[src/rtl/sap_pkg.sv]
// Shared definitions for the SAP sequencer: state encoding and wait-timer helpers.
// The decoder and verification code import this to interpret the state encoding.
package sap_pkg;

    // Sequencer states, 3-bit encoding; codes 5..7 are illegal and recover to F_ADDR.
    typedef enum logic [2:0] {
        F_ADDR = 3'd0,
        F_READ = 3'd1,
        F_LOAD = 3'd2,
        EXEC   = 3'd3,
        HALT   = 3'd4
    } sap_state_t;

    // Width of the consecutive-wait counter.
    localparam int WAIT_CNT_W = 8;

    // Counter value on the last permitted wait cycle: a read that is still not
    // ready while the counter holds this value has waited TIMEOUT cycles.
    function automatic logic [WAIT_CNT_W-1:0] timeout_limit(input int timeout);
        return WAIT_CNT_W'(timeout - 1);
    endfunction

endpackage

[src/rtl/sap_wait_timer.sv]
// Consecutive-wait counter shared by fetch-read and execute-read stalls.
// expired is high on the wait cycle that uses up the TIMEOUT budget.
module sap_wait_timer
    import sap_pkg::*;
#(
    parameter int TIMEOUT = 15
) (
    input  logic clk,
    input  logic rst,
    input  logic clear,
    input  logic wait_req,
    output logic expired
);

    localparam logic [WAIT_CNT_W-1:0] LIMIT   = timeout_limit(TIMEOUT);
    localparam logic [WAIT_CNT_W-1:0] CNT_ONE = WAIT_CNT_W'(1);

    logic [WAIT_CNT_W-1:0] wait_cnt_reg;

    // Count stalled cycles; any non-stalled cycle restarts the count.
    always_ff @(posedge clk or posedge rst) begin
        if (rst) begin
            wait_cnt_reg <= '0;
        end else if (clear) begin
            wait_cnt_reg <= '0;
        end else if (wait_req) begin
            wait_cnt_reg <= wait_cnt_reg + CNT_ONE;
        end
    end

    assign expired = wait_req && !clear && (wait_cnt_reg == LIMIT);

endmodule

[src/rtl/sap_microsequencer.sv]
// SAP fetch/execute microsequencer: drives PC/MAR/RAM/IR fetch micro-ops, runs
// a variable-length execute step counter, waits on mem_ready with a timeout
// fault, supports halt/resume at instruction boundaries and counts retirements.
module sap_microsequencer
    import sap_pkg::*;
#(
    parameter int STEP_W  = 3,
    parameter int WAIT_EN = 1,
    parameter int TIMEOUT = 15,
    parameter int CNT_W   = 16
) (
    input  logic              clk,
    input  logic              rst,
    input  logic [STEP_W-1:0] steps_required,
    input  logic              exec_mar_load,
    input  logic              exec_ram_read,
    input  logic              mem_ready,
    input  logic              halt_req,
    input  logic              resume,
    output logic              pc_enable,
    output logic              mar_load,
    output logic              ram_read,
    output logic              ir_load,
    output logic              pc_inc,
    output logic              fetch_complete,
    output logic [STEP_W-1:0] step,
    output logic              halted,
    output logic              bus_fault,
    output logic [CNT_W-1:0]  instr_count
);

    localparam logic              WAIT_ON  = (WAIT_EN != 0);
    localparam logic [STEP_W-1:0] STEP_ONE = STEP_W'(1);
    localparam logic [CNT_W-1:0]  CNT_ONE  = CNT_W'(1);

    sap_state_t        state_reg;
    logic [STEP_W-1:0] step_reg;
    logic              bus_fault_reg;
    logic [CNT_W-1:0]  instr_count_reg;

    logic read_stall;
    logic exec_stall;
    logic wait_req;
    logic expired;

    // A fetch read stalls on every not-ready cycle; an execute cycle stalls only
    // when the decoder actually asked for a RAM read.
    assign read_stall = WAIT_ON && !mem_ready;
    assign exec_stall = WAIT_ON && exec_ram_read && !mem_ready;
    assign wait_req   = ((state_reg == F_READ) && read_stall) ||
                        ((state_reg == EXEC)   && exec_stall);

    sap_wait_timer #(
        .TIMEOUT (TIMEOUT)
    ) u_wait_timer (
        .clk      (clk),
        .rst      (rst),
        .clear    (!wait_req),
        .wait_req (wait_req),
        .expired  (expired)
    );

    // Sequencer state, execute step, sticky fault and retirement counter.
    always_ff @(posedge clk or posedge rst) begin
        if (rst) begin
            state_reg       <= F_ADDR;
            step_reg        <= '0;
            bus_fault_reg   <= 1'b0;
            instr_count_reg <= '0;
        end else begin
            case (state_reg)
                F_ADDR: begin
                    state_reg <= F_READ;
                end
                F_READ: begin
                    if (!read_stall) begin
                        state_reg <= F_LOAD;
                    end else if (expired) begin
                        bus_fault_reg <= 1'b1;
                        state_reg     <= HALT;
                    end
                end
                F_LOAD: begin
                    state_reg <= EXEC;
                    step_reg  <= '0;
                end
                EXEC: begin
                    if (exec_stall) begin
                        if (expired) begin
                            bus_fault_reg <= 1'b1;
                            state_reg     <= HALT;
                            step_reg      <= '0;
                        end
                    end else if (step_reg != steps_required) begin
                        step_reg <= step_reg + STEP_ONE;
                    end else begin
                        // Instruction boundary: the only place halt_req is honoured.
                        step_reg        <= '0;
                        instr_count_reg <= instr_count_reg + CNT_ONE;
                        state_reg       <= halt_req ? HALT : F_ADDR;
                    end
                end
                HALT: begin
                    step_reg <= '0;
                    if (resume) begin
                        state_reg     <= F_ADDR;
                        bus_fault_reg <= 1'b0;
                    end
                end
                default: begin
                    state_reg <= F_ADDR;
                    step_reg  <= '0;
                end
            endcase
        end
    end

    // Control decode: Moore on state, with the decoder requests passed through in EXEC.
    always_comb begin
        pc_enable      = 1'b0;
        mar_load       = 1'b0;
        ram_read       = 1'b0;
        ir_load        = 1'b0;
        pc_inc         = 1'b0;
        fetch_complete = 1'b0;
        halted         = 1'b0;
        case (state_reg)
            F_ADDR: begin
                pc_enable = 1'b1;
                mar_load  = 1'b1;
            end
            F_READ: begin
                ram_read = 1'b1;
            end
            F_LOAD: begin
                ram_read = 1'b1;
                ir_load  = 1'b1;
                pc_inc   = 1'b1;
            end
            EXEC: begin
                fetch_complete = 1'b1;
                mar_load       = exec_mar_load;
                ram_read       = exec_ram_read;
            end
            HALT: begin
                halted = 1'b1;
            end
            default: begin
                halted = 1'b0;
            end
        endcase
    end

    assign step        = step_reg;
    assign bus_fault   = bus_fault_reg;
    assign instr_count = instr_count_reg;

endmodule

[config.mk]
export PLATFORM = ihp-sg13g2
export DESIGN_NAME = sap_microsequencer
export DESIGN_NICKNAME = d
export VERILOG_FILES = /design/src/rtl/sap_pkg.sv /design/src/rtl/sap_wait_timer.sv /design/src/rtl/sap_microsequencer.sv
export SDC_FILE = /design/constraint.sdc
export NUM_CORES = 1
export LEC_CHECK = 0
export BUFFER_PORTS_ARGS = -buffer_cell sg13g2_buf_1
export CAP_MARGIN = 40
export CORE_MARGIN = 20
export CORE_UTILIZATION = 49
export CTS_CLUSTER_DIAMETER = 100
export DETAILED_ROUTE_END_ITERATION = 8
export PLACE_DENSITY = 0.77
export SLEW_MARGIN = 10
export SYNTH_ARGS = -nofsm -noshare
export SYNTH_HDL_FRONTEND = slang
export SYNTH_SLANG_ARGS = --single-unit
[constraint.sdc]
create_clock -name clk -period 1.22 [get_ports clk]
set_input_delay 0.061 -clock clk [delete_from_list [all_inputs] [get_ports clk]]
set_output_delay 0.061 -clock clk [all_outputs]
set_load 0.02 [all_outputs]
Word-level counts from Yosys, hierarchy flattened
Cells that the tools add are included.
Widths: inputs -> output; s select.
{"block": "totals", "romBits": 0, "elab_cells": 59, "mem_bits_rw": 0, "output_inout_bits": 27, "latchBits": 0, "reg_bits": 31, "mem_count": 0}
{"block": "op_classes", "reduce_logical": 14, "mul": 0, "order_cmp": 0, "n_div": 0, "eq_ne": 11, "n_bitwise": 3, "mux": 23, "shift": 0, "addsub": 3}
{"cell": "$mux 3", "n": 9}
{"cell": "$add 16x1->16 const B", "n": 1}
{"cell": "$pmux 3 s5", "n": 1}
{"cell": "$add 8x1->8 const B", "n": 1}
{"cell": "$eq 8x4->1 const B", "n": 1}
{"cell": "$mux 1", "n": 8}
{"cell": "$mux 8", "n": 1}
{"cell": "$eq 3x2->1 const B", "n": 2}
{"cell": "$ne 2x2->1 const B", "n": 3}
{"cell": "$ne 3x3->1 const B", "n": 2}
{"cell": "$pmux 3 s2", "n": 1}
{"cell": "$logic_and 1x1->1", "n": 4}
{"cell": "$pmux 1 s2", "n": 2}
{"cell": "$reduce_and 2->1", "n": 2}
{"cell": "$reduce_and 4->1", "n": 1}
{"cell": "$reduce_or 2->1", "n": 2}
{"cell": "$add 3x1->3 const B", "n": 1}
{"cell": "$eq 3x1->1 const B", "n": 1}
{"cell": "$eq 3x3->1 const B", "n": 1}
{"cell": "$logic_not 3->1", "n": 1}
{"cell": "$ne 3x3->1", "n": 1}
{"cell": "$not 1->1", "n": 3}
{"cell": "$pmux 1 s3", "n": 1}
{"cell": "$reduce_and 3->1", "n": 1}
{"cell": "3 further kinds", "n": 3}

Logic depth before layout (Yosys ltp)
Gate-level depths: netlist of the first run.
{"block": "logic_depth", "depth_word": 8, "ltp_mapped": 7}

Hierarchy
Synthesis of the first run repeated with hierarchy kept, for this count alone.
{"block": "hier_totals", "cells_unflattened": 170, "area_unflattened_um2": 2990.1}
{"mod": "sap_microsequencer", "area_each_um2": 2237.1, "seq_area_each_um2": 1126.7, "cells_each": 126, "n_inst": 1}
{"mod": "sap_wait_timer", "area_each_um2": 753.0, "seq_area_each_um2": 391.9, "cells_each": 44, "n_inst": 1}

Worst setup path after synthesis of the first run
Ideal clock, no wire load.
{"block": "synth_timing", "path_type": "register -> register", "start": "reg instr_count_reg[0] (netlist: instr_count[0])", "end": "reg instr_count_reg[12] (netlist: instr_count[12])", "path_slack_ns": -0.048, "path_buffers": 1, "setup_ns": 0.125, "stages_incl_launch_ff": 7, "arrival_time_ns": 1.143, "period_less_slack_ns": 1.268, "cell_sequence": "dfrbpq_1 > and2_1 > buf_2 > nand4_1 > nor4_2 > nand4_1 > xnor2_1"}
{"block": "synth_via", "elab_chain_cells": 1}
{"item": "start, declared", "line": "sap_microsequencer.sv:39", "rtl": "logic [CNT_W-1:0] instr_count_reg;"}
{"item": "start signal, assigned", "line": "sap_microsequencer.sv:99", "rtl": "instr_count_reg <= instr_count_reg + CNT_ONE;"}
{"item": "$add 16x1->16", "line": "sap_microsequencer.sv:99"}
No other way between the ends.
A chain may end at the register's enable or synchronous reset.

Worst setup path in the final report of the first run
{"block": "layout_timing", "start": "reg state_reg[0]", "end": "reg instr_count_reg[12] (netlist: instr_count[12])"}
{"block": "layout_via", "elab_chain_cells": 2}
{"item": "start, declared", "line": "sap_microsequencer.sv:36", "rtl": "sap_state_t state_reg;"}
{"item": "start signal, assigned", "line": "sap_microsequencer.sv:100", "rtl": "state_reg <= halt_req ? HALT : F_ADDR;"}
{"item": "$eq 3x2->1", "line": "sap_microsequencer.sv:71", "rtl": "case (state_reg)"}
{"item": "$reduce_and 3->1 (no line)"}
No other way between the ends.

==> results_dict.tcl, run 1 <==
set metrics [dict create \
    status "finished clean" \
    place.port_buffers 36 \
    worst_pin_slew_ns 0.227 \
    setup_viol 0 \
    synth_comb_area_leader "simple AND/OR/NAND/NOR gates" \
    multi_input_area_sq_um 1200 \
    ios 37 \
    synthTopCellsByCount "dfrbpq_1, xnor2_1, nand2_1, nor2_1, nand3_1" \
    synth-xor-area-share_pct 13.6 \
    grt_pass1_wl_microns 7910 \
    layout.nets 231 \
    ant_nets 0 \
    dp_cells 202 \
    rows 19 \
    antenna_found_initial 0 \
    synth_compound_area_share_pct 5.70 \
    vias 1322 \
    fanout_violations 0 \
    synth.distinct_cells 26 \
    drc 0 \
    gp_congestion 0.523 \
    end_kind "flop" \
    peakVddDrop_v 0.00610 \
    firstDrtPassIters 4 \
    clock_path_buffers 2 \
    rsz0062_at_grt "true" \
    routed_wl_microns 5170 \
    wl_per_cell_microns 22.9 \
    synth-seq-cells 31 \
    yosysTopAreaCellShare_pct 54.8 \
    nFillCells 278 \
    diodes 0 \
    ys.flop_type "dfrbpq_1" \
    routed_via_density 5.85 \
    muxShareOfSynthArea_pct 0.655 \
    drt_iter0_drc 63 \
    hold_viol 0 \
    numCtsBuffers 9 \
    syn_avg_cell_area_sq_um 18.2 \
    clk_latency_ns 0.21 \
    critical_path_arrival_ns 1.25 \
    metal3_length_microns 2130 \
    synth.net_count 162 \
    htreeDepth 3 \
    grt_overflow 0 \
    synth_area_leaders "dfrbpq_1, xnor2_1, xor2_1" \
    leakage_nw 140 \
    nWellTaps 0 \
    largest_register_ffs 16 \
    start_util_pct 51.5 \
    register_area_sq_um 1520 \
    hpwl_microns 3980 \
    max_freq_mhz 866 \
    path_clk_slew_ns 0.04 \
    ys_seq_area_share_pct 54.8 \
    min_period_ns 1.16 \
    grt_usage_pct 5.59 \
    drive_gt1_share_pct 7.96 \
    die_y_microns 115 \
    die_w_microns 115 \
    max_cap_viol_count 0 \
    path_class "reg2reg" \
    hold_slack_ns 0.0664 \
    metal2Wirelength_microns 2920 \
    grt_pass1_vias 1254 \
    final_max_slew_viol_count 0 \
    root_buffer "buf_4" \
    post-route-period-util_pct 94.7 \
    die-area_sq_um 13300 \
    yosys_warnings 1 \
    powerDensity_nw_per_um2 877 \
    synth.cell_area_sq_um 2770 \
    synth.most_common_cell "dfrbpq_1" \
    wl_metal4_microns 110 \
    slew_headroom_pct 90.9 \
    grt_max_degree 9 \
    syn_inst 152 \
    cp-start-kind "flop" \
    required_ns 1.32 \
    final_cells 226 \
    hold_path_class "in2reg" \
    path_max_fanout 6 \
    fin_skew_ns 0.00453 \
    cts_tree "done" \
    clock-sinks 31 \
    coreArea_sq_um 5380 \
    synth-simple-area-share_pct 22.7 \
    yosys.area.top_type "dfrbpq_1" \
    area_growth_syn_to_layout_pct 23.0 \
]
-- cells by family (layout without fill, tap and decap cells) --
logic type / after synthesis / count (layout)
buffers and inverters: 11 / 85
AOI/OAI and AO/OA: 15 / 15
muxes: 1 / 1
DFF: 31 / 31
and+or+nand+nor: 68 / 68
xor gates and xnor gates: 26 / 26
-- final cells by class --
| type | count | area share (%) |
|---|---|---|
| clock buffer | 15 | 5.11 |
| timing repair buffer | 63 | 14.0 |
| clock inverter | 1 | 0.160 |
| inverter | 6 | 0.958 |
| multi-input combinational | 110 | 35.1 |
| sequential | 31 | 44.7 |
-- timing repair --
action                                  CTS  global route
pin swaps                                 1             4
gates resized for setup                   0             4
hold buffers                              1             0
hold endpoints to repair                  1             0
setup buffers                             2             5
endpoints found under the setup margin    6             8
-- placed cells by master, fill, tap and decap left out --
| cell | count |
|---|---|
| buf_4 | 10 |
| a221oi_1 | 1 |
| a21o_1 | 4 |
| nor2_1 | 12 |
| and3_1 | 5 |
| a22oi_1 | 1 |
| dlygate4sd3_1 | 1 |
| dfrbpq_2 | 2 |
| nand3_1 | 11 |
| mux2_1 | 1 |
| and2_1 | 4 |
| dfrbpq_1 | 29 |
| nor4_2 | 2 |
| buf_2 | 2 |
| a21oi_1 | 8 |
| and4_1 | 1 |
| or2_1 | 2 |
| nor4_1 | 1 |
| o21ai_1 | 1 |
| buf_1 | 65 |
| xor2_1 | 8 |
| inv_1 | 7 |
| xnor2_1 | 18 |
| or4_1 | 1 |
| nor2_2 | 1 |
| nand2b_1 | 4 |
| nand4_1 | 5 |
| nor2b_2 | 1 |
| nand2_1 | 13 |
| nor3_1 | 5 |
-- where the power goes --
group / internal (mW) / total, mW / switching, mW
sequential: 1.58 / 1.66 / 0.0766
combinational: 0.306 / 0.758 / 0.452
clock: 0.327 / 0.571 / 0.244
total: 2.21 / 2.99 / 0.773
-- routing by layer --
layer / vias up / part of all wire (%) / global-route usage (%)
Metal1: 686 / - / -
Metal2: 608 / 57 / 15.3
Metal3: 26 / 41 / 8.00
Metal4: 2 / 2.1 / 0
Metal5: - / 0.15 / 0
-- worst max-delay path: stages, from the launching register on --
cell and delay [ns]:
dfrbpq_1 0.18, nor2b_2 0.11, nand3_1 0.09, buf_4 0.10
nor4_2 0.16, buf_2 0.15, nand4_1 0.12, xnor2_1 0.11
-- worst paths after layout --
| kind | start | endpoint | slack (ns) | cells past startpoint |
|---|---|---|---|---|
| worst max register to register | state_reg[0] | instr_count[12] | 0.06 | 7 |
| worst max-delay path | state_reg[0] | instr_count[12] | 0.06 | 7 |
| worst min register to register | instr_count[15] | instr_count[15] | 0.28 | 1 |
| min in group asynchronous | rst | instr_count[10] | 0.19 | 2 |
| max in group asynchronous | rst | state_reg[1] | 0.73 | 3 |
| worst min-delay path | halt_req | state_reg[2] | 0.07 | 3 |
-- per-stage QoR --
step	total power, mW	cell area, sq um	TNS, ns	setup WS (ns)	util [%]
CTS	2.98	3350	0	0.0257	62.2
detailed placement	2.41	3130	-0.104	-0.0577	58.3
global placement	2.38	3130	0	0.0294	58.3
global route	3.14	3410	-0.116	-0.0502	63.4
floorplan	2.16	2770	0	0.000709	-
finish	2.99	3410	0	0.0646	63.4
Power figures use the tool's default switching activity.
==> run 2, diff against run 1 <==
--- a/config.mk
+++ b/config.mk
@@ -11,8 +11,10 @@
 export CORE_UTILIZATION = 49
 export CTS_CLUSTER_DIAMETER = 100
 export DETAILED_ROUTE_END_ITERATION = 8
+export GPL_ROUTABILITY_DRIVEN = 0
 export PLACE_DENSITY = 0.77
 export SLEW_MARGIN = 10
 export SYNTH_ARGS = -nofsm -noshare
 export SYNTH_HDL_FRONTEND = slang
+export SYNTH_HIERARCHICAL = 1
 export SYNTH_SLANG_ARGS = --single-unit
==> results_dict.tcl, run 2 <==
set metrics [dict create \
    required_ns 1.31 \
    clock_path_buffers 2 \
    area_growth_syn_to_layout_pct 20.7 \
    vias 1497 \
    grt_usage_pct 5.79 \
    yosys.area.top_type "dfrbpq_1" \
    slew_headroom_pct 87.9 \
    synth.net_count 180 \
    grt_max_degree 9 \
    die_y_microns 118 \
    cp_common_cell "nor2_2" \
    firstDrtPassIters 4 \
    numCtsBuffers 9 \
    violations "negative setup slack" \
    yosysTopAreaCellShare_pct 50.8 \
    clock-sinks 31 \
    start_util_pct 53.5 \
    dp_cells 221 \
    drc 0 \
    layout.nets 248 \
    rows 19 \
    diodes 0 \
    fin_skew_ns 0.00526 \
    nWellTaps 0 \
    peakVddDrop_v 0.00538 \
    worst_pin_slew_ns 0.304 \
    yosys_warnings 4 \
    hold_path_class "in2reg" \
    synth.distinct_cells 30 \
    clk_latency_ns 0.21 \
    end_kind "flop" \
    die_w_microns 118 \
    cts_tree "done" \
    synth.cell_area_sq_um 2990 \
    hold_buffers 0 \
    final_max_slew_viol_count 0 \
    grt_pass1_vias 1447 \
    nFillCells 290 \
    min_period_ns 1.23 \
    final_cells 242 \
    holdPathStages 2 \
    multi_input_area_sq_um 1390 \
    synth_area_leaders "dfrbpq_1, xnor2_1, nand4_1" \
    grt_overflow 0 \
    synth.most_common_cell "dfrbpq_1" \
    ant_nets 0 \
    worst_path_max_delay_cell "dfrbpq_2" \
    wl_per_cell_microns 24.5 \
    path_clk_slew_ns 0.04 \
    cp-start-kind "flop" \
    synthTopCellsByCount "dfrbpq_1, xnor2_1, nand3_1, nor2_1, nand4_1" \
    metal3_length_microns 2730 \
    ys.flop_type "dfrbpq_1" \
    status "finished, violations left" \
    hold_slack_ns 0.0364 \
    hold_viol 0 \
    post-route-period-util_pct 101 \
    fanout_violations 0 \
    drt_iter0_drc 52 \
    root_buffer "buf_4" \
    final_common_cell "buf_1" \
    drive_gt1_share_pct 10.7 \
    critical_path_arrival_ns 1.31 \
    max_freq_mhz 815 \
    syn_inst 170 \
    path_cells "nor2b_2 -> nor4_2 -> inv_1 -> nor2_2 -> nand4_1 -> nor2_2 -> a21oi_2 -> a22oi_1 -> a21oi_1" \
    routed_via_density 6.19 \
    path_max_fanout 3 \
    routed_wl_microns 5920 \
    die-area_sq_um 14000 \
    setup_tns_ns -0.0126 \
    register_area_sq_um 1520 \
    setup_viol 2 \
    path_class "reg2reg" \
    final_cell_mix "buf_1, dfrbpq_1, xnor2_1" \
    max_cap_viol_count 0 \
    powerDensity_nw_per_um2 834 \
    metal2Wirelength_microns 2980 \
    setup_slack_ns -0.00707 \
    ys_seq_area_share_pct 50.8 \
    slowest_delay_ns 0.19 \
    hpwl_microns 4560 \
    grt_pass1_wl_microns 9060 \
    coreArea_sq_um 5580 \
    htreeDepth 3 \
    place.port_buffers 36 \
    rsz0062_at_grt "true" \
    r2r_cells 9 \
    wl_metal4_microns 214 \
    ios 37 \
    leakage_nw 138 \
    syn_avg_cell_area_sq_um 17.6 \
    synth-seq-cells 31 \
    largest_register_ffs 16 \
    antenna_found_initial 0 \
]
==> run 2: kinds of logic after synthesis <==
logic type	count (synthesis)	share of synthesized area, %
XOR/XNOR	23	11.2
AND/OR/NAND/NOR	76	25.1
multiplexers	2	1.21
flip-flops	31	50.8
AO/OA/AOI/OAI	23	7.83
buffers and inverters	15	3.94
==> run 2: final cells by class <==
cell class | instances | area share, %
sequential | 31 | 42.2
multi-input combinational | 124 | 38.6
clock inverter | 1 | 0.151
timing repair buffer | 63 | 13.0
clock buffer | 14 | 4.63
inverter | 9 | 1.41
==> run 2: worst max-delay path, delay by kind of cell (launching register included) <==
family | cells | cell delay, ns
and+or+nand+nor | 5 | 0.51
DFF | 1 | 0.19
AOI/OAI and AO/OA | 3 | 0.30
buffers and inverters | 1 | 0.09
==> run 2: per-stage QoR <==
| step | power (mW) | worst slack, ns | cell area (sq um) | util [%] |
|---|---|---|---|---|
| floorplan | 2.17 | -0.152 | 3030 | - |
| global placement | 2.38 | 0.0658 | 3370 | 60.3 |
| detailed placement | 2.42 | -0.0239 | 3370 | 60.3 |
| CTS | 3.00 | 0.00241 | 3560 | 63.7 |
| global route | 3.15 | -0.0847 | 3610 | 64.6 |
| finish | 3.01 | -0.00707 | 3610 | 64.6 |
==> run 2: power by group <==
group	internal, mW	total [mW]	switching [mW]
clock	0.318	0.567	0.250
combinational	0.311	0.819	0.509
sequential	1.55	1.62	0.0752
==> run 2: repair_timing <==
item / CTS / global route
pin swaps: 2 / 11
gates resized for setup: 0 / 6
setup buffers: 2 / 5
setup endpoints to repair: 6 / 18
gates cloned: 0 / 0
==> run 2: worst paths after layout <==
kind | startpoint | to | slack [ns]
min in group asynchronous | rst | instr_count[2] | 0.14
worst min-delay path | resume | bus_fault | 0.04
worst max register to register | state_reg[1] | state_reg[1] | -0.007
worst min register to register | instr_count[15] | instr_count[15] | 0.28
worst max-delay path | state_reg[1] | state_reg[1] | -0.007
max in group asynchronous | rst | step[1] | 0.77
==> run 2: routing by layer <==
layer / GRT usage, % / part of all wire, %
Metal4: 0 / 3.6
Metal2: 14.4 / 50
Metal5: 0 / 0
Metal3: 9.40 / 46
==> run 3, diff against run 2 <==
==> constraint.sdc (replaced) <==
create_clock -name clk -period 1.01 [get_ports clk]
set_input_delay 0.0505 -clock clk [delete_from_list [all_inputs] [get_ports clk]]
set_output_delay 0.0505 -clock clk [all_outputs]
set_load 0.02 [all_outputs]
==> results_dict.tcl, run 3 (same netlist as run 2, synthesis figures left out) <==
set metrics [dict create \
    r2r_cells 10 \
    wl_per_cell_microns 24.3 \
    diodes 0 \
    max_freq_mhz 819 \
    path_cells "nor2b_2 -> nor4_2 -> inv_2 -> nor2_2 -> nand4_1 -> nor2_2 -> buf_2 -> o21ai_1 -> nand3b_1 -> a21oi_1" \
    metal3_length_microns 2780 \
    grt_pass1_wl_microns 10200 \
    grt_usage_pct 6.54 \
    nWellTaps 0 \
    leakage_nw 120 \
    regToRegSetupSlack_ns -0.21 \
    die-area_sq_um 14000 \
    root_buffer "buf_4" \
    min_period_ns 1.22 \
    rsz0062_at_grt "true" \
    slew_headroom_pct 90.3 \
    end_kind "flop" \
    drive_gt1_share_pct 19.9 \
    setup_viol 32 \
    path_clk_slew_ns 0.04 \
    path_max_fanout 3 \
    rows 19 \
    grt_overflow 0 \
    clock-sinks 31 \
    peakVddDrop_v 0.00762 \
    area_growth_syn_to_layout_pct 38.5 \
    antenna_found_initial 0 \
    cp_common_cell "nor2_2" \
    min_from "resume" \
    ios 37 \
    place.port_buffers 36 \
    clock_path_buffers 2 \
    pre_cts_ws_ns -0.139 \
    violations "negative setup slack" \
    dp_cells 248 \
    hold_path_class "in2reg" \
    r2r_end "state_reg[0]" \
    hold_viol 0 \
    grt_max_degree 9 \
    grt_pass1_vias 1643 \
    fanout_violations 0 \
    firstDrtPassIters 4 \
    cp-start-kind "flop" \
    clk_latency_ns 0.22 \
    final_cells 281 \
    r2r_start "state_reg[1]" \
    final_common_cell "buf_1" \
    worst_pin_slew_ns 0.242 \
    drc 0 \
    die_w_microns 118 \
    hold_buffers 0 \
    powerDensity_nw_per_um2 1030 \
    critical_path_arrival_ns 1.32 \
    max_cap_viol_count 0 \
    post-route-period-util_pct 121 \
    hold_slack_ns 0.0354 \
    worst_path_max_delay_cell "dfrbpq_2" \
    setup_slack_ns -0.211 \
    routed_via_density 5.90 \
    path_class "reg2reg" \
    slowest_delay_ns 0.18 \
    layout.nets 287 \
    largest_register_ffs 16 \
    fin_skew_ns 0.00816 \
    ant_nets 0 \
    final_max_slew_viol_count 0 \
    start_util_pct 53.5 \
    final_cell_mix "buf_1, dfrbpq_1, xnor2_1" \
    status "finished, violations left" \
    die_y_microns 118 \
    hold-path-endpoint "bus_fault" \
    drt_iter0_drc 103 \
    cts_tree "done" \
    hpwl_microns 4760 \
    routed_wl_microns 6840 \
    htreeDepth 3 \
    wl_metal4_microns 228 \
    required_ns 1.11 \
    metal2Wirelength_microns 3830 \
    holdPathStages 2 \
    vias 1658 \
    numCtsBuffers 9 \
    p_total_mw 4.25 \
    utilization_pct 74.2 \
    coreArea_sq_um 5580 \
]
[run 3: power breakdown]
| part | internal [mW] | total (mW) | switching [mW] |
|---|---|---|---|
| combinational | 0.802 | 1.63 | 0.825 |
| clock | 0.384 | 0.700 | 0.316 |
| sequential | 1.87 | 1.92 | 0.0496 |
[run 3: worst max-delay path: cells and delay by family (launching register included)]
| kind | cells | cell delay (ns) |
|---|---|---|
| and+or+nand+nor | 6 | 0.60 |
| AOI/OAI and AO/OA | 2 | 0.15 |
| DFF | 1 | 0.18 |
| buffers and inverters | 2 | 0.17 |
[run 3: layout make-up]
cell class / instances / area (sq um)
Multi-Input combinational cell: 124 / 1430
Sequential cell: 31 / 1520
Clock inverter: 1 / 5.44
Inverter: 9 / 65.3
Clock buffer: 14 / 167
Fill cell: 244 / 1440
Timing Repair Buffer: 102 / 954
[run 3: how the worst max path moves through the flow]
| stage | start | end |
|---|---|---|
| 2_1_floorplan | state_reg[2] | step[1] |
| 3_3_place_gp | state_reg[2] | instr_count[8] |
| 3_5_place_dp | state_reg[2] | instr_count[12] |
| 4_1_cts | state_reg[1] | u_wait_timer/wait_cnt_reg[7] |
| 5_1_grt | state_reg[1] | state_reg[0] |
| 6_report | state_reg[1] | state_reg[0] |
[run 3: repair_timing]
action / CTS / global route
setup endpoints to repair: 34 / 38
gates cloned: 0 / 0
gates resized for setup: 16 / 28
pin swaps: 20 / 14
setup buffers: 10 / 12
[run 3: layer usage]
metal   vias to the layer above  global-route usage [%]  share of wire (%)
Metal1                      839                       -                  -
Metal2                      769                    17.5                 56
Metal3                       48                    9.65                 41
Metal4                        2                       0                3.3
Metal5                        -                       0              0.015
[run 3: per-stage QoR]
| step | setup TNS, ns | instance area (sq um) |
|---|---|---|
| global route | -6.07 | 4140 |
| global placement | -1.68 | 3590 |
| finish | -3.81 | 4140 |
| detailed placement | -2.56 | 3590 |
| CTS | -2.62 | 3900 |
| floorplan | -4.45 | 3030 |
